[src/rtl/id_ex_stage.sv]
// id_ex_stage
// Decode-to-execute pipeline register. Captures the decoded control bundle,
// operands and register indices from ID and presents them to EX under a
// valid/ready handshake. Inserts a bubble on a load-use hazard, kills the
// EX entry on flush, and keeps saturating stall/flush event counters.
//
// Ports:
//   clock, reset          clock; asynchronous active-high reset
//   id_valid / id_ready   ID-side handshake
//   id_pc .. id_imm       XLEN-wide payload from ID
//   id_rs1/rs2/rd         register indices; id_uses_rs1/2 qualify the reads
//   id_reg_write .. id_alu_ctrl  decoded control bundle
//   flush                 taken branch / redirect
//   ex_ready / ex_valid   EX-side handshake
//   ex_*                  registered payload, indices and control
//   load_use_stall        combinational hazard indicator
//   stall_count, flush_count  saturating performance counters
module id_ex_stage #(
    parameter int unsigned XLEN  = 32,
    parameter int unsigned CNT_W = 16
) (
    input  logic             clock,
    input  logic             reset,
    input  logic             id_valid,
    output logic             id_ready,
    input  logic [XLEN-1:0]  id_pc,
    input  logic [XLEN-1:0]  id_rs1_data,
    input  logic [XLEN-1:0]  id_rs2_data,
    input  logic [XLEN-1:0]  id_imm,
    input  logic [4:0]       id_rs1,
    input  logic [4:0]       id_rs2,
    input  logic [4:0]       id_rd,
    input  logic             id_uses_rs1,
    input  logic             id_uses_rs2,
    input  logic             id_reg_write,
    input  logic             id_mem_read,
    input  logic             id_mem_write,
    input  logic             id_mem_to_reg,
    input  logic             id_branch,
    input  logic [3:0]       id_alu_ctrl,
    input  logic             flush,
    input  logic             ex_ready,
    output logic             ex_valid,
    output logic [XLEN-1:0]  ex_pc,
    output logic [XLEN-1:0]  ex_rs1_data,
    output logic [XLEN-1:0]  ex_rs2_data,
    output logic [XLEN-1:0]  ex_imm,
    output logic [4:0]       ex_rs1,
    output logic [4:0]       ex_rs2,
    output logic [4:0]       ex_rd,
    output logic             ex_reg_write,
    output logic             ex_mem_read,
    output logic             ex_mem_write,
    output logic             ex_mem_to_reg,
    output logic             ex_branch,
    output logic [3:0]       ex_alu_ctrl,
    output logic             load_use_stall,
    output logic [CNT_W-1:0] stall_count,
    output logic [CNT_W-1:0] flush_count
);

    logic             valid_q, valid_d;
    logic [XLEN-1:0]  pc_q, pc_d, rs1_data_q, rs1_data_d;
    logic [XLEN-1:0]  rs2_data_q, rs2_data_d, imm_q, imm_d;
    logic [4:0]       rs1_q, rs1_d, rs2_q, rs2_d, rd_q, rd_d;
    logic             rw_q, rw_d, mr_q, mr_d, mw_q, mw_d;
    logic             m2r_q, m2r_d, br_q, br_d;
    logic [3:0]       alu_q, alu_d;
    logic [CNT_W-1:0] stall_cnt_q, stall_cnt_d, flush_cnt_q, flush_cnt_d;
    logic             hazard, ready, accept;

    // A load in EX whose destination is read by the instruction in ID.
    // x0 is never a real dependency.
    assign hazard = valid_q & mr_q & (rd_q != 5'd0) & id_valid &
                    ((id_uses_rs1 & (id_rs1 == rd_q)) |
                     (id_uses_rs2 & (id_rs2 == rd_q)));

    assign ready  = ~flush & ~hazard & (~valid_q | ex_ready);
    assign accept = id_valid & ready;

    always_comb begin
        valid_d    = valid_q;
        pc_d       = pc_q;
        rs1_data_d = rs1_data_q;
        rs2_data_d = rs2_data_q;
        imm_d      = imm_q;
        rs1_d      = rs1_q;
        rs2_d      = rs2_q;
        rd_d       = rd_q;
        rw_d       = rw_q;
        mr_d       = mr_q;
        mw_d       = mw_q;
        m2r_d      = m2r_q;
        br_d       = br_q;
        alu_d      = alu_q;
        if (flush || (!accept && valid_q && ex_ready)) begin
            // Flush and bubble both kill the entry; data fields are kept,
            // only control is zeroed so the dead slot has no side effects.
            valid_d = 1'b0;
            rw_d    = 1'b0;
            mr_d    = 1'b0;
            mw_d    = 1'b0;
            m2r_d   = 1'b0;
            br_d    = 1'b0;
            alu_d   = '0;
        end else if (accept) begin
            valid_d    = 1'b1;
            pc_d       = id_pc;
            rs1_data_d = id_rs1_data;
            rs2_data_d = id_rs2_data;
            imm_d      = id_imm;
            rs1_d      = id_rs1;
            rs2_d      = id_rs2;
            rd_d       = id_rd;
            rw_d       = id_reg_write;
            mr_d       = id_mem_read;
            mw_d       = id_mem_write;
            m2r_d      = id_mem_to_reg;
            br_d       = id_branch;
            alu_d      = id_alu_ctrl;
        end
    end

    always_comb begin
        stall_cnt_d = stall_cnt_q;
        flush_cnt_d = flush_cnt_q;
        if (hazard && (stall_cnt_q != '1)) stall_cnt_d = stall_cnt_q + CNT_W'(1);
        if (flush  && (flush_cnt_q != '1)) flush_cnt_d = flush_cnt_q + CNT_W'(1);
    end

    always_ff @(posedge clock or posedge reset) begin
        if (reset) begin
            valid_q     <= 1'b0;
            pc_q        <= '0;
            rs1_data_q  <= '0;
            rs2_data_q  <= '0;
            imm_q       <= '0;
            rs1_q       <= '0;
            rs2_q       <= '0;
            rd_q        <= '0;
            rw_q        <= 1'b0;
            mr_q        <= 1'b0;
            mw_q        <= 1'b0;
            m2r_q       <= 1'b0;
            br_q        <= 1'b0;
            alu_q       <= '0;
            stall_cnt_q <= '0;
            flush_cnt_q <= '0;
        end else begin
            valid_q     <= valid_d;
            pc_q        <= pc_d;
            rs1_data_q  <= rs1_data_d;
            rs2_data_q  <= rs2_data_d;
            imm_q       <= imm_d;
            rs1_q       <= rs1_d;
            rs2_q       <= rs2_d;
            rd_q        <= rd_d;
            rw_q        <= rw_d;
            mr_q        <= mr_d;
            mw_q        <= mw_d;
            m2r_q       <= m2r_d;
            br_q        <= br_d;
            alu_q       <= alu_d;
            stall_cnt_q <= stall_cnt_d;
            flush_cnt_q <= flush_cnt_d;
        end
    end

    assign id_ready       = ready;
    assign load_use_stall = hazard;
    assign ex_valid       = valid_q;
    assign ex_pc          = pc_q;
    assign ex_rs1_data    = rs1_data_q;
    assign ex_rs2_data    = rs2_data_q;
    assign ex_imm         = imm_q;
    assign ex_rs1         = rs1_q;
    assign ex_rs2         = rs2_q;
    assign ex_rd          = rd_q;
    assign ex_reg_write   = rw_q;
    assign ex_mem_read    = mr_q;
    assign ex_mem_write   = mw_q;
    assign ex_mem_to_reg  = m2r_q;
    assign ex_branch      = br_q;
    assign ex_alu_ctrl    = alu_q;
    assign stall_count    = stall_cnt_q;
    assign flush_count    = flush_cnt_q;

endmodule
[config.mk]
export PLATFORM = asap7
export DESIGN_NAME = id_ex_stage
export DESIGN_NICKNAME = d
export VERILOG_FILES = /design/src/rtl/id_ex_stage.sv
export SDC_FILE = /design/constraint.sdc
export NUM_CORES = 1
export LEC_CHECK = 0
export ABC_CLOCK_PERIOD_IN_PS = 500
export BUFFER_PORTS_ARGS = -buffer_cell BUFx2_ASAP7_75t_R
export CORE_MARGIN = 1.2
export CORE_UTILIZATION = 53
export CORNER = BC
export CTS_BUF_LIST = BUFx4_ASAP7_75t_R BUFx8_ASAP7_75t_R
export DETAILED_ROUTE_END_ITERATION = 6
export PLACE_DENSITY_LB_ADDON = 0.25
export REMOVE_ABC_BUFFERS = 1
export SYNTH_ARGS = -nofsm -noshare
export SYNTH_HDL_FRONTEND = slang
export SYNTH_SLANG_ARGS = --single-unit
export TNS_END_PERCENT = 10
[constraint.sdc]
# times in ps, capacitances in fF
create_clock -name clock -period 500 [get_ports clock]
set_input_delay 75 -clock clock [delete_from_list [all_inputs] [get_ports clock]]
set_output_delay 75 -clock clock [all_outputs]
set_load 1 [all_outputs]
[asap7_excerpts/config.mk]
# Some lines of asap7/config.mk
# The design's config.mk overrides what is set with ?=.
export DONT_USE_CELLS          = *x1p*_ASAP7* *xp*_ASAP7*
export DONT_USE_CELLS          += SDF* ICG*
export IO_PLACER_H             ?= M4
export IO_PLACER_V             ?= M5
export PLACE_DENSITY ?= 0.60
export MIN_ROUTING_LAYER       ?= M2
export MIN_CLK_ROUTING_LAYER   ?= M4
export MAX_ROUTING_LAYER       ?= M7
[asap7_excerpts/tech.lef]
# Some lines of asap7/lef/asap7_tech_1x_201209.lef
LAYER M2
  TYPE ROUTING ;
  DIRECTION HORIZONTAL ;
  WIDTH 0.018 ;
  PITCH 0.045 0.036 ;
END M2
LAYER M3
  TYPE ROUTING ;
  DIRECTION VERTICAL ;
  PITCH 0.036 ;
  WIDTH 0.018 ;
END M3
LAYER M4
  TYPE ROUTING ;
  DIRECTION HORIZONTAL ;
  PITCH 0.048 ;
  WIDTH 0.024 ;
END M4
LAYER M5
  TYPE ROUTING ;
  DIRECTION VERTICAL ;
  PITCH 0.048 ;
  WIDTH 0.024 ;
END M5
LAYER M6
  TYPE ROUTING ;
  DIRECTION HORIZONTAL ;
  PITCH 0.064 ;
  WIDTH 0.032 ;
END M6
LAYER M7
  TYPE ROUTING ;
  DIRECTION VERTICAL ;
  PITCH 0.064 ;
  WIDTH 0.032 ;
  TYPE ROUTING ;
  DIRECTION VERTICAL ;
END M7
# Some lines of asap7/lef/asap7sc7p5t_28_R_1x_220121a.lef
SITE asap7sc7p5t
  CLASS CORE ;
  SIZE 0.054 BY 0.270 ;
END asap7sc7p5t
[asap7_excerpts/setRC.tcl]
# Some lines of asap7/setRC.tcl
# Resistance in kohm and capacitance in fF, per um of wire. Final timing uses extracted values instead.
set_layer_rc -layer M2 -resistance 4.62311E-02 -capacitance 1.84542E-01
set_layer_rc -layer M3 -resistance 3.63251E-02 -capacitance 1.53955E-01
set_layer_rc -layer M4 -resistance 2.03083E-02 -capacitance 1.89434E-01
set_layer_rc -layer M5 -resistance 1.93005E-02 -capacitance 1.71593E-01
set_layer_rc -layer M6 -resistance 1.18619E-02 -capacitance 1.76146E-01
set_layer_rc -layer M7 -resistance 1.25311E-02 -capacitance 1.47030E-01
set_wire_rc -signal -resistance 3.23151E-02 -capacitance 1.73323E-01
set_wire_rc -clock -resistance 5.13971E-02 -capacitance 1.44549E-01
[asap7_excerpts/cells.lib]
/* An excerpt, not the whole library; the values are those that the flow read. It holds, for a
   selection of cell families, the type with the most instances after synthesis of the first run.
   Some cells of the worst setup path after layout of the first run are included. Some of that
   path's arcs have their delay table, with only the index points near the path's slews and loads.
   Of an arc's conditions, only those that set its delay on the path are kept. Units and nominal
   conditions, the same in each file, are given once. Everything else is left out. */
/* asap7/lib/NLDM/asap7sc7p5t_AO_RVT_FF_nldm_211120.lib.gz */
library (asap7sc7p5t_AO_RVT_FF_nldm_211120) {
  delay_model : table_lookup;
  capacitive_load_unit (1,ff);
  leakage_power_unit : "1pW";
  time_unit : "1ps";
  voltage_unit : "1V";
  nom_temperature : 0;
  nom_voltage : 0.77;
  operating_conditions (PVT_0P77V_0C) {
    process : 1;
    temperature : 0;
    voltage : 0.77;
  }
  cell (AO21x1_ASAP7_75t_R) {
    area : 0.08748;
    leakage_power () {
      value : 82.0151;
    }
    pin (Y) {
      direction : output;
      function : "(A1 * A2) + (B)";
    }
    pin (A1) {
      direction : input;
      capacitance : 0.620008;
    }
    pin (A2) {
      direction : input;
      capacitance : 0.634173;
    }
    pin (B) {
      direction : input;
      capacitance : 0.634463;
    }
  }
}
/* asap7/lib/NLDM/asap7sc7p5t_INVBUF_RVT_FF_nldm_220122.lib.gz */
library (asap7sc7p5t_INVBUF_RVT_FF_nldm_211120) {
  lu_table_template (delay_template_7x7_x1) {
    variable_1 : input_net_transition;
    variable_2 : total_output_net_capacitance;
  }
  cell (BUFx6f_ASAP7_75t_R) {
    area : 0.1458;
    pin (Y) {
      direction : output;
      function : "A";
      timing () {
        related_pin : "A";
        timing_sense : positive_unate;
        timing_type : combinational;
        cell_rise (delay_template_7x7_x1) {
          index_1 ("40, 80, 160");
          index_2 ("23.04, 46.08, 92.16");
          values ( \
            "28.9429, 39.4394, 60.216", \
            "33.6601, 44.03, 64.9119", \
            "39.6278, 50.11, 70.8639" \
          );
        }
      }
    }
    pin (A) {
      direction : input;
      capacitance : 1.33316;
    }
  }
  cell (INVx1_ASAP7_75t_R) {
    area : 0.04374;
    leakage_power () {
      value : 32.6162;
    }
    pin (Y) {
      direction : output;
      function : "!A";
    }
    pin (A) {
      direction : input;
      capacitance : 0.683716;
    }
  }
}
/* asap7/lib/NLDM/asap7sc7p5t_OA_RVT_FF_nldm_211120.lib.gz */
library (asap7sc7p5t_OA_RVT_FF_nldm_211120) {
  lu_table_template (delay_template_7x7_x1) {
    variable_1 : input_net_transition;
    variable_2 : total_output_net_capacitance;
  }
  cell (OA21x2_ASAP7_75t_R) {
    area : 0.10206;
    leakage_power () {
      value : 118.393;
    }
    pin (Y) {
      direction : output;
      function : "(A1 * B) + (A2 * B)";
      timing () {
        related_pin : "A2";
        timing_sense : positive_unate;
        timing_type : combinational;
        cell_rise (delay_template_7x7_x1) {
          index_1 ("80, 160, 320");
          index_2 ("1.44, 2.88");
          values ( \
            "27.9889, 30.6304", \
            "34.1235, 36.9987", \
            "41.4966, 44.7201" \
          );
        }
      }
    }
    pin (A1) {
      direction : input;
      capacitance : 0.618357;
    }
    pin (A2) {
      direction : input;
      capacitance : 0.64849;
    }
    pin (B) {
      direction : input;
      capacitance : 0.636321;
    }
  }
}
/* asap7/lib/NLDM/asap7sc7p5t_SIMPLE_RVT_FF_nldm_211120.lib.gz */
library (asap7sc7p5t_SIMPLE_RVT_FF_nldm_250407) {
  lu_table_template (delay_template_7x7) {
    variable_1 : input_net_transition;
    variable_2 : total_output_net_capacitance;
  }
  cell (NAND2x2_ASAP7_75t_R) {
    area : 0.1458;
    pin (Y) {
      direction : output;
      function : "(!A) + (!B)";
      timing () {
        related_pin : "A";
        timing_sense : negative_unate;
        timing_type : combinational;
        cell_rise (delay_template_7x7) {
          index_1 ("80, 160");
          index_2 ("5.76, 11.52, 23.04");
          values ( \
            "33.5988, 44.9362, 62.9085", \
            "46.3945, 61.2255, 84.9883" \
          );
        }
      }
    }
    pin (A) {
      direction : input;
      capacitance : 2.09909;
    }
    pin (B) {
      direction : input;
      capacitance : 2.22176;
    }
  }
  cell (OR4x1_ASAP7_75t_R) {
    area : 0.10206;
    pin (Y) {
      direction : output;
      function : "(A) + (B) + (C) + (D)";
      timing () {
        related_pin : "D";
        timing_sense : positive_unate;
        timing_type : combinational;
        cell_fall (delay_template_7x7) {
          index_1 ("5, 10, 20");
          index_2 ("0.72, 1.44");
          values ( \
            "25.4774, 28.3551", \
            "26.2724, 29.148", \
            "27.7786, 30.6621" \
          );
        }
      }
    }
    pin (A) {
      direction : input;
      capacitance : 0.65693;
    }
    pin (B) {
      direction : input;
      capacitance : 0.613645;
    }
    pin (C) {
      direction : input;
      capacitance : 0.612334;
    }
    pin (D) {
      direction : input;
      capacitance : 0.630443;
    }
  }
  cell (XNOR2x1_ASAP7_75t_R) {
    area : 0.17496;
    pin (Y) {
      direction : output;
      function : "(A * B) + (!A * !B)";
      timing () {
        related_pin : "A";
        timing_sense : positive_unate;
        timing_type : combinational;
        when : "B";
        cell_fall (delay_template_7x7) {
          index_1 ("20, 40, 80");
          index_2 ("0.72, 1.44");
          values ( \
            "17.2066, 18.868", \
            "21.1143, 22.8167", \
            "26.4482, 28.2472" \
          );
        }
      }
    }
    pin (A) {
      direction : input;
      capacitance : 1.68122;
    }
    pin (B) {
      direction : input;
      capacitance : 1.69924;
    }
  }
}
/* asap7/lib/NLDM/asap7sc7p5t_SEQ_RVT_FF_nldm_220123.lib */
library (asap7sc7p5t_SEQ_RVT_FF_nldm_220123) {
  lu_table_template (delay_template_7x7) {
    variable_1 : input_net_transition;
    variable_2 : total_output_net_capacitance;
  }
  cell (DFFASRHQNx1_ASAP7_75t_R) {
    area : 0.37908;
    leakage_power () {
      value : 190.671;
    }
    pin (QN) {
      direction : output;
      function : "IQN";
      timing () {
        related_pin : "CLK";
        timing_sense : non_unate;
        timing_type : rising_edge;
        cell_fall (delay_template_7x7) {
          index_1 ("10, 20");
          index_2 ("2.88, 5.76, 11.52");
          values ( \
            "48.2945, 57.9249, 73.4601", \
            "51.0991, 60.73, 76.2625" \
          );
        }
      }
    }
    pin (CLK) {
      direction : input;
      capacitance : 0.503152;
    }
    pin (D) {
      direction : input;
      capacitance : 0.623429;
    }
    pin (RESETN) {
      direction : input;
      capacitance : 0.802909;
    }
    pin (SETN) {
      direction : input;
      capacitance : 1.16446;
    }
    ff (IQN,IQNN) {
      clear : "!SETN";
      clocked_on : "CLK";
      next_state : "!D";
      preset : "!RESETN";
    }
  }
}
Word level (Yosys, flattened, before mapping)
Index checks and enable logic that the tools add are counted.
{"block": "classes", "n_addsub": 2, "n_eq_ne": 4, "mux": 14, "bitwise_logic": 15, "n_reduce_logical": 9}
{"op": "16-bit by 1-bit adder with 16-bit output, second input constant", "count": 2}
{"op": "16-bit inequality test, second input constant", "count": 2}
{"op": "1-bit two-way mux", "count": 12}
{"op": "5-bit equality test", "count": 2}
{"op": "1-bit bitwise AND", "count": 9}
{"op": "4-bit two-way mux", "count": 2}
{"op": "5-bit nonzero test", "count": 1}
{"op": "1-bit logical AND", "count": 4}
{"op": "1-bit NOT", "count": 4}
{"op": "1-bit bitwise OR", "count": 2}
{"op": "2-bit AND reduction", "count": 1}
{"op": "2-bit nonzero test", "count": 1}
{"op": "1-bit zero test", "count": 1}
{"op": "1-bit logical OR", "count": 1}
{"block": "word_totals", "regBits": 185, "in_bits": 159, "output_inout_bits": 187, "word_cells": 60}

Depth between registers and ports, before layout
Gate-level depths: netlist of the first run.
{"block": "logic_depth", "word_depth": 14, "ltp_mapped": 9, "mapped_depth_nobuf": 6}

Worst setup path before layout of the first run
No wires, ideal clock.
{"block": "synth_path", "path_type": "input to output", "from": "in id_rs1[0]", "to": "out id_ready", "t_arrival_ps": 212.0, "t_required_ps": 425.0, "path_slack_ps": 213.0, "stages": 7, "path_buffers": 2, "cell_sequence": "XNOR2x1 OR4x1 OR3x1 AO21x2 BUFx6f BUFx2 AND2x2"}
{"block": "synth_via", "elab_chain_len": 7}
{"element": "start, declared", "line_no": "30", "rtl": "input logic [4:0] id_rs1,"}
{"element": "5-bit equality test", "line_no": "75", "rtl": "((id_uses_rs1 & (id_rs1 == rd_q)) |"}
{"element": "1-bit bitwise AND", "line_no": "75"}
{"element": "1-bit bitwise OR", "line_no": "75"}
{"element": "1-bit bitwise AND", "line_no": "74", "rtl": "assign hazard = valid_q & mr_q & (rd_q != 5'd0) & id_valid &"}
{"element": "1-bit NOT", "line_no": "78", "rtl": "assign ready = ~flush & ~hazard & (~valid_q | ex_ready);"}
{"element": "1-bit bitwise AND (2 in series)", "line_no": "78"}
{"element": "end, declared", "line_no": "25", "rtl": "output logic id_ready,"}
No other way between the ends.

Final worst setup path of the first run
{"block": "layout_path", "from": "reg rd_q[0] (netlist: ex_rd[0])", "to": "reg rs2_data_q[12] (netlist: ex_rs2_data[12])"}
{"block": "layout_via", "elab_chain_len": 14, "elab_cells_between_ends": 19, "classes_between": "2 x eq/ne; 11 x bitwise; 6 x reduce/logical"}
{"element": "start, declared", "line_no": "65", "rtl": "logic [4:0] rs1_q, rs1_d, rs2_q, rs2_d, rd_q, rd_d;"}
{"element": "start signal, assigned", "line_no": "157", "rtl": "rd_q <= rd_d;"}
{"element": "5-bit equality test, or another cell as far along", "line_no": "75"}
{"element": "1-bit bitwise AND, on equally long branches", "line_no": "75, 74, 76"}
{"element": "1-bit bitwise OR or 1-bit bitwise AND (tied branches)", "line_no": "75, 74"}
{"element": "1-bit bitwise AND (*)", "line_no": "74"}
{"element": "1-bit NOT (*)", "line_no": "78"}
{"element": "1-bit bitwise AND (*) (2 in series)", "line_no": "78"}
{"element": "1-bit bitwise AND (*)", "line_no": "79", "rtl": "assign accept = id_valid & ready;"}
{"element": "1-bit zero test", "line_no": "96", "rtl": "if (flush || (!accept && valid_q && ex_ready)) begin"}
{"element": "1-bit logical AND (2 in series)", "line_no": "96"}
{"element": "1-bit logical OR", "line_no": "96"}
{"element": "1-bit NOT (no line)"}
{"element": "2-bit AND reduction (no line) (*)"}
{"element": "end signal, assigned", "line_no": "153", "rtl": "rs2_data_q <= rs2_data_d;"}
{"element": "end, declared", "line_no": "64", "rtl": "logic [XLEN-1:0] rs2_data_q, rs2_data_d, imm_q, imm_d;"}
Every way passes the cells marked *; elsewhere a longest branch is shown, timed or not.
A chain may end at the register's enable or synchronous reset.

Use of the excerpt's cells after synthesis of the first run
{"lib_cell": "INVx1", "count": 191, "area_um2": 8.354}
{"lib_cell": "DFFASRHQNx1", "count": 185, "area_um2": 70.130}
{"lib_cell": "AO21x1", "count": 153, "area_um2": 13.384}
{"lib_cell": "OA21x2", "count": 143, "area_um2": 14.595}
{"lib_cell": "OR4x1", "count": 17, "area_um2": 1.735}
{"lib_cell": "XNOR2x1", "count": 9, "area_um2": 1.575}
{"lib_cell": "BUFx6f", "count": 2, "area_um2": 0.292}
{"lib_cell": "NAND2x2", "count": 1, "area_um2": 0.146}
{"lib_cell": "other types (23)", "count": 142, "area_um2": 14.390}
{"lib_cell": "total", "count": 843, "area_um2": 124.601}

Worst setup path after layout of the first run, arc by arc
Extracted parasitics: loads include the wires, and delays are computed at the effective capacitance, not at the whole load.
{"block": "layout_launch", "path_type": "register to register", "launch_clk_at_ps": 57.6}
{"lib_cell": "DFFASRHQNx1", "arc": "CLK -> QN", "edge_in_out": "rise -> fall", "input_wire_delay_ps": 0.0, "input_slew_ps": 15.3, "output_load_fF": 5.88, "arc_delay_ps": 59.2}
{"lib_cell": "XNOR2x1", "arc": "A -> Y", "edge_in_out": "fall -> fall", "input_wire_delay_ps": 1.3, "input_slew_ps": 42.6, "output_load_fF": 0.75, "arc_delay_ps": 21.5}
{"lib_cell": "OR4x1", "arc": "D -> Y", "edge_in_out": "fall -> fall", "input_wire_delay_ps": 0.1, "input_slew_ps": 12.0, "output_load_fF": 0.75, "arc_delay_ps": 26.7}
{"lib_cell": "OR3x1", "arc": "C -> Y", "edge_in_out": "fall -> fall", "input_wire_delay_ps": 0.1, "input_slew_ps": 9.9, "output_load_fF": 0.91, "arc_delay_ps": 21.3}
{"lib_cell": "AO21x2", "arc": "A1 -> Y", "edge_in_out": "fall -> fall", "input_wire_delay_ps": 0.1, "input_slew_ps": 9.4, "output_load_fF": 30.54, "arc_delay_ps": 50.8}
{"lib_cell": "NAND2x2", "arc": "A -> Y", "edge_in_out": "fall -> rise", "input_wire_delay_ps": 1.9, "input_slew_ps": 87.2, "output_load_fF": 22.03, "arc_delay_ps": 59.0}
{"lib_cell": "BUFx6f", "arc": "A -> Y", "edge_in_out": "rise -> rise", "input_wire_delay_ps": 8.7, "input_slew_ps": 96.8, "output_load_fF": 67.15, "arc_delay_ps": 34.1}
{"lib_cell": "OA21x2", "arc": "A2 -> Y", "edge_in_out": "rise -> rise", "input_wire_delay_ps": 53.2, "input_slew_ps": 174.5, "output_load_fF": 0.68, "arc_delay_ps": 33.2}
{"block": "layout_capture", "t_arrival_ps": 428.7, "t_required_ps": 544.2, "path_slack_ps": 115.4}

==> results.json, run 1 <==
{
  "worstSetupEndpointType": "flip-flop",
  "synth-simple-area-share_pct": 5.44,
  "max_freq_mhz": 2600,
  "die_area_um2": 314,
  "dp_slack_ps": 126,
  "fin_util_pct": 70.7,
  "critPathLaunchType": "flip-flop",
  "worstPathRequired_ps": 544,
  "setup_ws_ps": 115,
  "rows": 56,
  "p_leak_nw": 75.3,
  "grt_max_degree": 86,
  "grt_pass1_wl_um": 4710,
  "slowest_delay_ps": 59,
  "drc": 0,
  "routed_wl_um": 3030,
  "first_iter_violations": 196,
  "cts_tree": "done",
  "h-tree-depth": 4,
  "wl_m2_um": 981,
  "cts_made_buffers": 17,
  "worst_skew_pair.late_latency_ps": 60,
  "setup_viol": 0,
  "cp.arrival_ps": 429,
  "cts_resized": 0,
  "overflow": 0,
  "async_flop_share_pct": 100,
  "cts_buffer_depth": 2,
  "peakVddDrop_mv": 2.76,
  "yosysSeqAreaShare_pct": 56.3,
  "hold_path.class": "primary input to flip-flop",
  "clk_pin_slew_worst_paths_ps": 18,
  "coreArea_um2": 231,
  "finalClockSkew_ps": 5.04,
  "crit_buf_inv": 1,
  "yosysWarnings": 1,
  "drv_cap": 0,
  "synth_adder_area_share_pct": 0,
  "highest_layer": "M5",
  "place_inst": 1441,
  "wl_m4_um": 457,
  "path_cells": "XNOR2x1, OR4x1, OR3x1, AO21x2, NAND2x2, BUFx6f, OA21x2",
  "area_growth_pct": 31.2,
  "start_util_pct": 53.9,
  "tns_ps": 0,
  "synth_cell_types": 31,
  "rsz0062_at_grt": "false",
  "ioPinCount": 346,
  "nets": 1507,
  "crit_type": "flip-flop to flip-flop",
  "synth_compound_area_share_pct": 24.6,
  "instances_no_fill": 1473,
  "synth_ff_type": "DFFASRHQNx1",
  "clkSinkCount": 185,
  "synth-xor-area-share_pct": 3.84,
  "fillCellCount": 1271,
  "die_w_um": 17.7,
  "vias": 9680,
  "synth_comb_area_leader": "compound AO/OA/AOI/OAI gates",
  "post_drt_via_cell_ratio": 6.57,
  "fin_crit_sh_pct": 76.9,
  "syn_area_per_cell_um2": 0.148,
  "run_status": "finished clean",
  "wl_per_cell_um": 2.05,
  "gp_congestion": 0.563,
  "layout-drive-gt1-share_pct": 42.5,
  "die_y_um": 17.7,
  "cts_setup_buffers": 0,
  "worst_pin_slew_ps": 225,
  "crit_path_max_fanout": 83,
  "port_buffers": 345,
  "grt_pass1_vias": 9177,
  "ys_seq_elements": 185,
  "syn_inst": 843,
  "dp_hpwl_um": 2270,
  "m3_length_um": 1380,
  "antenna_left": 0,
  "hold_viol": 0,
  "powerDensity_nw_per_um2": 9220,
  "drtPass1Iterations": 4,
  "period_minus_slack_ps": 385,
  "syn-cell-area_um2": 125,
  "slew_headroom_pct": 29.6,
  "n_antenna_cell": 0,
  "grt_usage_pct": 11.4,
  "path_delay_family": "simple AND/OR/NAND/NOR gates",
  "root_buffer": "BUFx4",
  "cp_slowest_cell": "DFFASRHQNx1",
  "slew_violations": 0,
  "hold_buffers": 0
}
-- routing by layer --
layer	vias up	track usage, %
M7	-	0
M6	0	0
M5	0	5.32
M4	207	5.83
M3	837	21.2
M2	5122	24.5
M1	3514	-
-- cells in the final DEF (no fill, tap or decap), types with 4 or more instances in the layout --
cell          instances
OR5x1                 4
OA211x2               9
AOI21x1               4
OR4x1                17
OAI21x1               6
NOR2x1                5
OR2x2                 7
TIEHIx1             185
OA21x2              143
INVx4                 4
AND2x2                7
DFFASRHQNx1         185
XNOR2x2              18
XNOR2x1               9
BUFx8                16
OR3x1                14
BUFx6f                4
CKINVDCx6p67          4
AO21x1              153
BUFx3                 4
BUFx2               345
INVx1               190
-- final timing paths --
kind / start / endpoint / slack, ps / cells after the start
max in group asynchronous: reset / stall_count[9] / 340 / 3
worst max register to register: ex_rd[0] / ex_rs2_data[12] / 115 / 7
worst max-delay path: ex_rd[0] / ex_rs2_data[12] / 115 / 7
min in group asynchronous: reset / ex_pc[10] / 61 / 2
worst min-delay path: id_mem_to_reg / ex_mem_to_reg / 25 / 2
worst min register to register: stall_count[15] / stall_count[15] / 44 / 1
-- metrics by stage --
step                cell area, um^2  hold slack [ps]  power (W)
global placement                158             42.6    0.00111
finish                          163             25.3    0.00151
floorplan                       129             41.0   0.000956
global route                    163             21.9    0.00155
CTS                             163             24.3    0.00151
detailed placement              158             44.1    0.00112
-- synthesized netlist by cell type (4+ instances only) --
cell         instances  share of area, %
OAI21x1              6              0.56
INVx1              191               6.7
OA211x2              9              0.84
OR5x1                4              0.37
OR3x1               14              0.98
BUFx2               47               2.7
OR2x2                7              0.49
AO21x1             153                11
NOR2x1               5              0.35
OA21x2             143                12
OR4x1               17               1.4
AOI21x1              4              0.37
XNOR2x1              9               1.3
XNOR2x2             18               2.3
AND2x2               7              0.49
DFFASRHQNx1        185                56
-- cells by family (layout without fill, tap and decap cells) --
| logic type | count (synthesis) | after routing |
|---|---|---|
| AO/OA/AOI/OAI | 318 | 318 |
| flip-flops | 185 | 185 |
| AND/OR/NAND/NOR | 68 | 68 |
| XOR/XNOR | 29 | 29 |
| buffers and inverters | 242 | 576 |
| other | 1 | 185 |
-- worst register-to-register path: stages (launching register included) --
cell	delay (ps)
DFFASRHQNx1	59
XNOR2x1	23
OR4x1	27
OR3x1	21
AO21x2	51
NAND2x2	61
BUFx6f	43
OA21x2	86
-- final cells by class --
type	instances	area (um^2)	area share (%)
flip-flops and latches	185	70.1	42.9
well taps	112	3.27	2.00
inverters	191	8.38	5.13
repair buffers	353	26.1	16.0
clock buffers	19	3.11	1.90
tie cells	185	8.09	4.95
multi-input cells	415	42.2	25.8
clock inverters	13	2.20	1.35
-- report_power, final --
| part | switching, W | internal, W | total (W) |
|---|---|---|---|
| logic | 0.000202 | 0.000257 | 0.000459 |
| registers | 0.0000479 | 0.000598 | 0.000646 |
| clock network | 0.000223 | 0.000180 | 0.000403 |
Power figures use the tool's default switching activity.
==> run 2: changes to the inputs <==
--- a/config.mk
+++ b/config.mk
@@ -5,10 +5,11 @@
 export SDC_FILE = /design/constraint.sdc
 export NUM_CORES = 1
 export LEC_CHECK = 0
-export ABC_CLOCK_PERIOD_IN_PS = 500
+export ABC_AREA = 1
+export ABC_CLOCK_PERIOD_IN_PS = 350
 export BUFFER_PORTS_ARGS = -buffer_cell BUFx2_ASAP7_75t_R
 export CORE_MARGIN = 1.2
-export CORE_UTILIZATION = 53
+export CORE_UTILIZATION = 49
 export CORNER = BC
 export CTS_BUF_LIST = BUFx4_ASAP7_75t_R BUFx8_ASAP7_75t_R
 export DETAILED_ROUTE_END_ITERATION = 6
==> constraint.sdc (replaced) <==
# times in ps, capacitances in fF
create_clock -name clock -period 350 [get_ports clock]
set_input_delay 52.5 -clock clock [delete_from_list [all_inputs] [get_ports clock]]
set_output_delay 52.5 -clock clock [all_outputs]
set_load 1 [all_outputs]
==> run 2 against run 1 <==
  * Non-clock buffer count up 68
  * Clock skew down 0.21 ps
  * Flip-flop and latch count unchanged
  * Combinational power up 53%
  * Power up 41%
  * Hold slack worse by 22 ps
  * Synthesized cell count up 22%
  * Sequential power up 32%
  * Critical path type is now flip-flop to output pin
==> results.json, run 2 <==
{
  "crit_path_max_fanout": 10,
  "synth_ff_type": "DFFASRHQNx1",
  "r2r-start": "ex_rd[0]",
  "syn_inst": 1029,
  "coreArea_um2": 283,
  "regArea_um2": 70.1,
  "area_growth_pct": 31.8,
  "wl_m4_um": 447,
  "antenna_left": 0,
  "drtPass1Iterations": 4,
  "powerDensity_nw_per_um2": 11400,
  "hold_buffers": 18,
  "yosys-top-cells-area": "DFFASRHQNx1 50%, NAND2x1 28%, INVx1 6.1%",
  "overflow": 0,
  "setup_viol": 0,
  "run_status": "finished clean",
  "drc": 0,
  "cts_resized": 0,
  "finalPower_w": 0.00212,
  "gp_congestion": 0.571,
  "ioPinCount": 346,
  "syn_area_per_cell_um2": 0.137,
  "worst_skew_pair.late_latency_ps": 61,
  "peakVddDrop_mv": 4.81,
  "grt_pass1_wl_um": 4880,
  "synth_cell_types": 26,
  "finalClockSkew_ps": 4.83,
  "nets": 1775,
  "grt_max_degree": 67,
  "clkSinkCount": 185,
  "min_from": "id_rs2_data[22]",
  "worstPathRequired_ps": 298,
  "port_buffers": 345,
  "fin_crit_sh_pct": 92.3,
  "instances_no_fill": 1753,
  "worstSetupEndpointType": "output pin",
  "r2r_end": "ex_rs1_data[6]",
  "hold_path.class": "primary input to flip-flop",
  "place_inst": 1673,
  "fin_util_pct": 65.6,
  "holdPathStages": 3,
  "n_antenna_cell": 0,
  "first_iter_violations": 194,
  "reg2reg_depth": 10,
  "die_area_um2": 375,
  "worst_pin_slew_ps": 161,
  "yosysWarnings": 1,
  "dp_hpwl_um": 2520,
  "cts_buffer_depth": 2,
  "start_util_pct": 49.8,
  "yosysSeqAreaShare_pct": 49.8,
  "grt_usage_pct": 10.3,
  "wl_per_cell_um": 1.85,
  "final_common_cell": "NAND2x1",
  "ys_seq_elements": 185,
  "die_w_um": 19.4,
  "crit_type": "flip-flop to output pin",
  "period_minus_slack_ps": 323,
  "yosysMostFrequentCell": "NAND2x1",
  "dp_slack_ps": 56.4,
  "setup_ws_ps": 26.9,
  "rows": 62,
  "wl_m2_um": 1050,
  "cts_made_buffers": 17,
  "async_flop_share_pct": 100,
  "critPathLaunchType": "flip-flop",
  "cp.arrival_ps": 271,
  "p_leak_nw": 95.2,
  "max_freq_mhz": 3090,
  "vias": 10300,
  "fillCellCount": 1524,
  "slew_violations": 0,
  "die_y_um": 19.4,
  "h-tree-depth": 4,
  "rsz0062_at_grt": "false",
  "m3_length_um": 1520,
  "min_to": "ex_rs2_data[22]",
  "synth_commonest_cells": "453 x NAND2x1, 196 x INVx1, 185 x DFFASRHQNx1",
  "hold_viol": 0,
  "cts_setup_buffers": 0,
  "root_buffer": "BUFx4",
  "grt_pass1_vias": 9537,
  "final_cell_mix": "453 x NAND2x1, 393 x BUFx2, 195 x INVx1",
  "synth_top_area_cell": "DFFASRHQNx1",
  "syn-cell-area_um2": 141,
  "post_drt_via_cell_ratio": 5.89,
  "cts_tree": "done",
  "layout-drive-gt1-share_pct": 31.1,
  "slew_headroom_pct": 49.8,
  "clk_pin_slew_worst_paths_ps": 16,
  "drv_cap": 0,
  "routed_wl_um": 3240,
  "synth_top_cell_area_share_pct": 49.8,
  "multi_input_area_um2": 58.6,
  "r2r_slack_ps": 49
}
## run 2: report_power, final
part,total (W),leakage [nW],internal [W],switching [W]
registers,0.000851,21.1,0.000788,0.0000622
clock network,0.000564,3.58,0.000257,0.000307
logic,0.000704,70.6,0.000323,0.000382
## run 2: layout make-up
type	count	share of cell area (%)
clock buffer	19	1.71
clock inverter	13	0.832
inverter	201	4.79
multi-input combinational	605	31.5
sequential	185	37.8
tap	124	1.95
tie	185	4.36
timing repair buffer	421	17.1
## run 2: through the flow
stage	cell area [um^2]	TNS (ps)	hold slack (ps)
global route	186	0	0.00830
finish	186	0	2.98
CTS	184	0	0.472
detailed placement	177	0	37.7
floorplan	146	-21958	35.9
global placement	177	0	37.1
## run 2: kinds of logic after synthesis
group	after synthesis	share of synthesized area, %
simple gates	524	33.8
buf+inv	238	8.66
flops	185	49.8
compound gates	48	4.01
xor+xnor	33	3.75
other cells	1	0.0310
## run 2: worst max-delay path by stage
stage / startpoint / end / cells after the start
6_report: ex_rd[0] / id_ready / 7
5_1_grt: ex_rd[0] / id_ready / 7
4_1_cts: ex_rd[0] / id_ready / 7
3_5_place_dp: id_rs2[0] / ex_rs1_data[6] / 11
3_3_place_gp: id_rs2[0] / ex_imm[19] / 11
2_1_floorplan: ex_rd[0] / ex_imm[0] / 8
## run 2: per-layer routing
layer	global-route usage, %	share of wire [%]
M2	22.3	33
M3	19.8	47
M4	4.80	14
M5	4.21	6.5
M6	0	0
M7	0	0
## run 2: worst max-delay path, cell delays in order (launching register included)
cell         delay [ps]
DFFASRHQNx1          57
XOR2x2               30
AND3x1               20
NAND2x1              10
AOI21x1              25
NOR2x2               16
BUFx3                26
BUFx2                21
==> run 3: changes to the inputs <==
--- a/config.mk
+++ b/config.mk
@@ -6,7 +6,7 @@
 export NUM_CORES = 1
 export LEC_CHECK = 0
 export ABC_AREA = 1
-export ABC_CLOCK_PERIOD_IN_PS = 350
+export ABC_CLOCK_PERIOD_IN_PS = 275
 export BUFFER_PORTS_ARGS = -buffer_cell BUFx2_ASAP7_75t_R
 export CORE_MARGIN = 1.2
 export CORE_UTILIZATION = 49
==> constraint.sdc (replaced) <==
# times in ps, capacitances in fF
create_clock -name clock -period 275 [get_ports clock]
set_input_delay 41.25 -clock clock [delete_from_list [all_inputs] [get_ports clock]]
set_output_delay 41.25 -clock clock [all_outputs]
set_load 1 [all_outputs]
==> run 3 against run 2 <==
  * First-iteration DRC count decreased by 11%
  * Utilization grew 2.9 points
  * Critical endpoint is now ex_imm[19]
  * Worst setup slack got worse by 19 ps
  * Clock skew is 0.58 ps lower
  * Global-route usage is 0.61 points higher
  * Critical path type is now flip-flop to flip-flop
  * Cell area rose by 4.4%
  * Die area stayed put
  * Final cell count rose by 6.3%
  * Routed wire length up 3.4%
==> results.json, run 3 (synthesis results as in run 2) <==
{
  "multi_input_area_um2": 58.6,
  "vias": 10900,
  "port_buffers": 345,
  "grt_usage_pct": 10.9,
  "gp_congestion": 0.566,
  "start_util_pct": 49.8,
  "crit_path_max_fanout": 35,
  "worst_skew_pair.late_latency_ps": 60,
  "die_w_um": 19.4,
  "area_growth_pct": 37.6,
  "drv_cap": 0,
  "die_y_um": 19.4,
  "rsz0062_at_grt": "true",
  "n_antenna_cell": 0,
  "post_drt_via_cell_ratio": 5.84,
  "power_frac_seq_pct": 39.5,
  "pwr-share-clk_pct": 26.4,
  "slew_headroom_pct": 64.8,
  "cts_tree": "done",
  "worstPathRequired_ps": 319,
  "regArea_um2": 70.1,
  "crit_path_frequent_cell": "NAND2x1",
  "peakVddDrop_mv": 6.33,
  "powerDensity_nw_per_um2": 14100,
  "worst_pin_slew_ps": 113,
  "clkSinkCount": 185,
  "final_cell_mix": "502 x BUFx2, 452 x NAND2x1, 195 x INVx1",
  "overflow": 0,
  "grt_pass1_vias": 10500,
  "hold_viol": 0,
  "grt_max_degree": 53,
  "fin_crit_sh_pct": 97.1,
  "worstSetupEndpointType": "flip-flop",
  "slew_violations": 0,
  "netSwitchingFraction_pct": 35.3,
  "grt_pass1_wl_um": 5210,
  "die_area_um2": 375,
  "run_status": "finished clean",
  "clk_pin_slew_worst_paths_ps": 17,
  "dp_hpwl_um": 2480,
  "setup_viol": 0,
  "finalClockSkew_ps": 4.25,
  "final_common_cell": "BUFx2",
  "p_int_w": 0.00178,
  "root_buffer": "BUFx4",
  "slowest_delay_ps": 53,
  "max_freq_mhz": 3750,
  "rows": 62,
  "critPathLaunchType": "flip-flop",
  "antenna_left": 0,
  "drc": 0,
  "path_cells": "XOR2x2, AND3x1, NAND2x1, INVx1, OAI21x1, NAND2x2, NOR2x2, BUFx6f, BUFx6f, NAND2x1, NAND2x1",
  "nets": 1885,
  "h-tree-depth": 4,
  "cp.arrival_ps": 311,
  "period_minus_slack_ps": 267,
  "first_iter_violations": 172,
  "switchingPower_w": 0.000967,
  "cts_buffer_depth": 2,
  "hold_path.class": "primary input to flip-flop",
  "cts_made_buffers": 17,
  "drtPass1Iterations": 4,
  "coreArea_um2": 283,
  "finalPower_w": 0.00274,
  "layout-drive-gt1-share_pct": 35.5,
  "routed_wl_um": 3350,
  "p_leak_nw": 101,
  "fillCellCount": 1450,
  "ioPinCount": 346,
  "crit_type": "flip-flop to flip-flop",
  "wl_per_cell_um": 1.80,
  "tns_ps": 0,
  "pwr-share-comb_pct": 34.1,
  "cp_slowest_cell": "DFFASRHQNx1"
}
==> run 3: cell count changes in the layout (fill, tap and decap cells not counted), sizes merged <==
cell / delta
BUF: +110
CKINVDC: -2
INV: +2
==> run 3: per-stage QoR <==
stage          instances  worst slack [ps]  hold slack, ps  utilization, %  cell area, um^2
2_1_floorplan       1176              -162            35.9               -              146
3_3_place_gp        1670              25.8            37.2            62.8              178
3_5_place_dp        1670              22.4            37.7            62.8              178
4_1_cts             1857             -4.26           0.544            68.4              193
5_1_grt             1863             -1.75           0.456            68.6              194
6_report            1863              8.02            3.54            68.6              194
==> run 3: worst paths after layout <==
kind	start	endpoint	slack, ps	cells past startpoint
worst max-delay path	ex_rd[2]	ex_imm[19]	8	11
worst min register to register	ex_alu_ctrl[2]	ex_alu_ctrl[2]	38	1
min in group asynchronous	reset	ex_imm[13]	16	4
worst max register to register	ex_rd[2]	ex_imm[19]	8	11
max in group asynchronous	reset	ex_rs1_data[7]	177	5
worst min-delay path	id_pc[25]	ex_pc[25]	4	4
==> run 3: critical path: cells and delay by family, from the launching register on <==
| kind | cells | cell delay (ps) |
|---|---|---|
| simple gates | 6 | 81 |
| flops | 1 | 53 |
| buf+inv | 3 | 48 |
| xor+xnor | 1 | 26 |
| compound gates | 1 | 25 |
==> run 3: power groups by stage <==
stage	Sequential, W	Clock [W]	Combinational, W
global placement	0.00110	0	0.000878
finish	0.00108	0.000723	0.000936
global route	0.00109	0.000760	0.000988
floorplan	0.00111	0	0.000609
detailed placement	0.00110	0	0.000882
CTS	0.00108	0.000732	0.000937
==> run 3: final cells by class <==
type	count	share of cell area, %
Tap cell	124	1.86
Clock inverter	13	0.571
Tie cell	185	4.17
Sequential cell	185	36.2
Timing Repair Buffer	531	20.7
Clock buffer	19	1.68
Inverter	201	4.59
Multi-Input combinational cell	605	30.2
==> run 3: timing repair <==
action,in CTS,in global routing
endpoints found under the setup margin,1,21
gates resized for setup,2,2
pin swaps,2,5
hold buffers,154,4
hold endpoints to repair,177,4
setup buffers,2,3
==> run 3: routing by layer <==
metal | GRT usage (%) | vias to the layer above | share of wire, % | routed length (um)
M6 | 0 | 0 | 0 | 0
M5 | 4.09 | 0 | 6.2 | 206
M3 | 22.3 | 760 | 48 | 1620
M1 | - | 4148 | - | -
M2 | 22.7 | 5759 | 32 | 1080
M4 | 4.71 | 215 | 13 | 435
M7 | 0 | - | 0 | 0
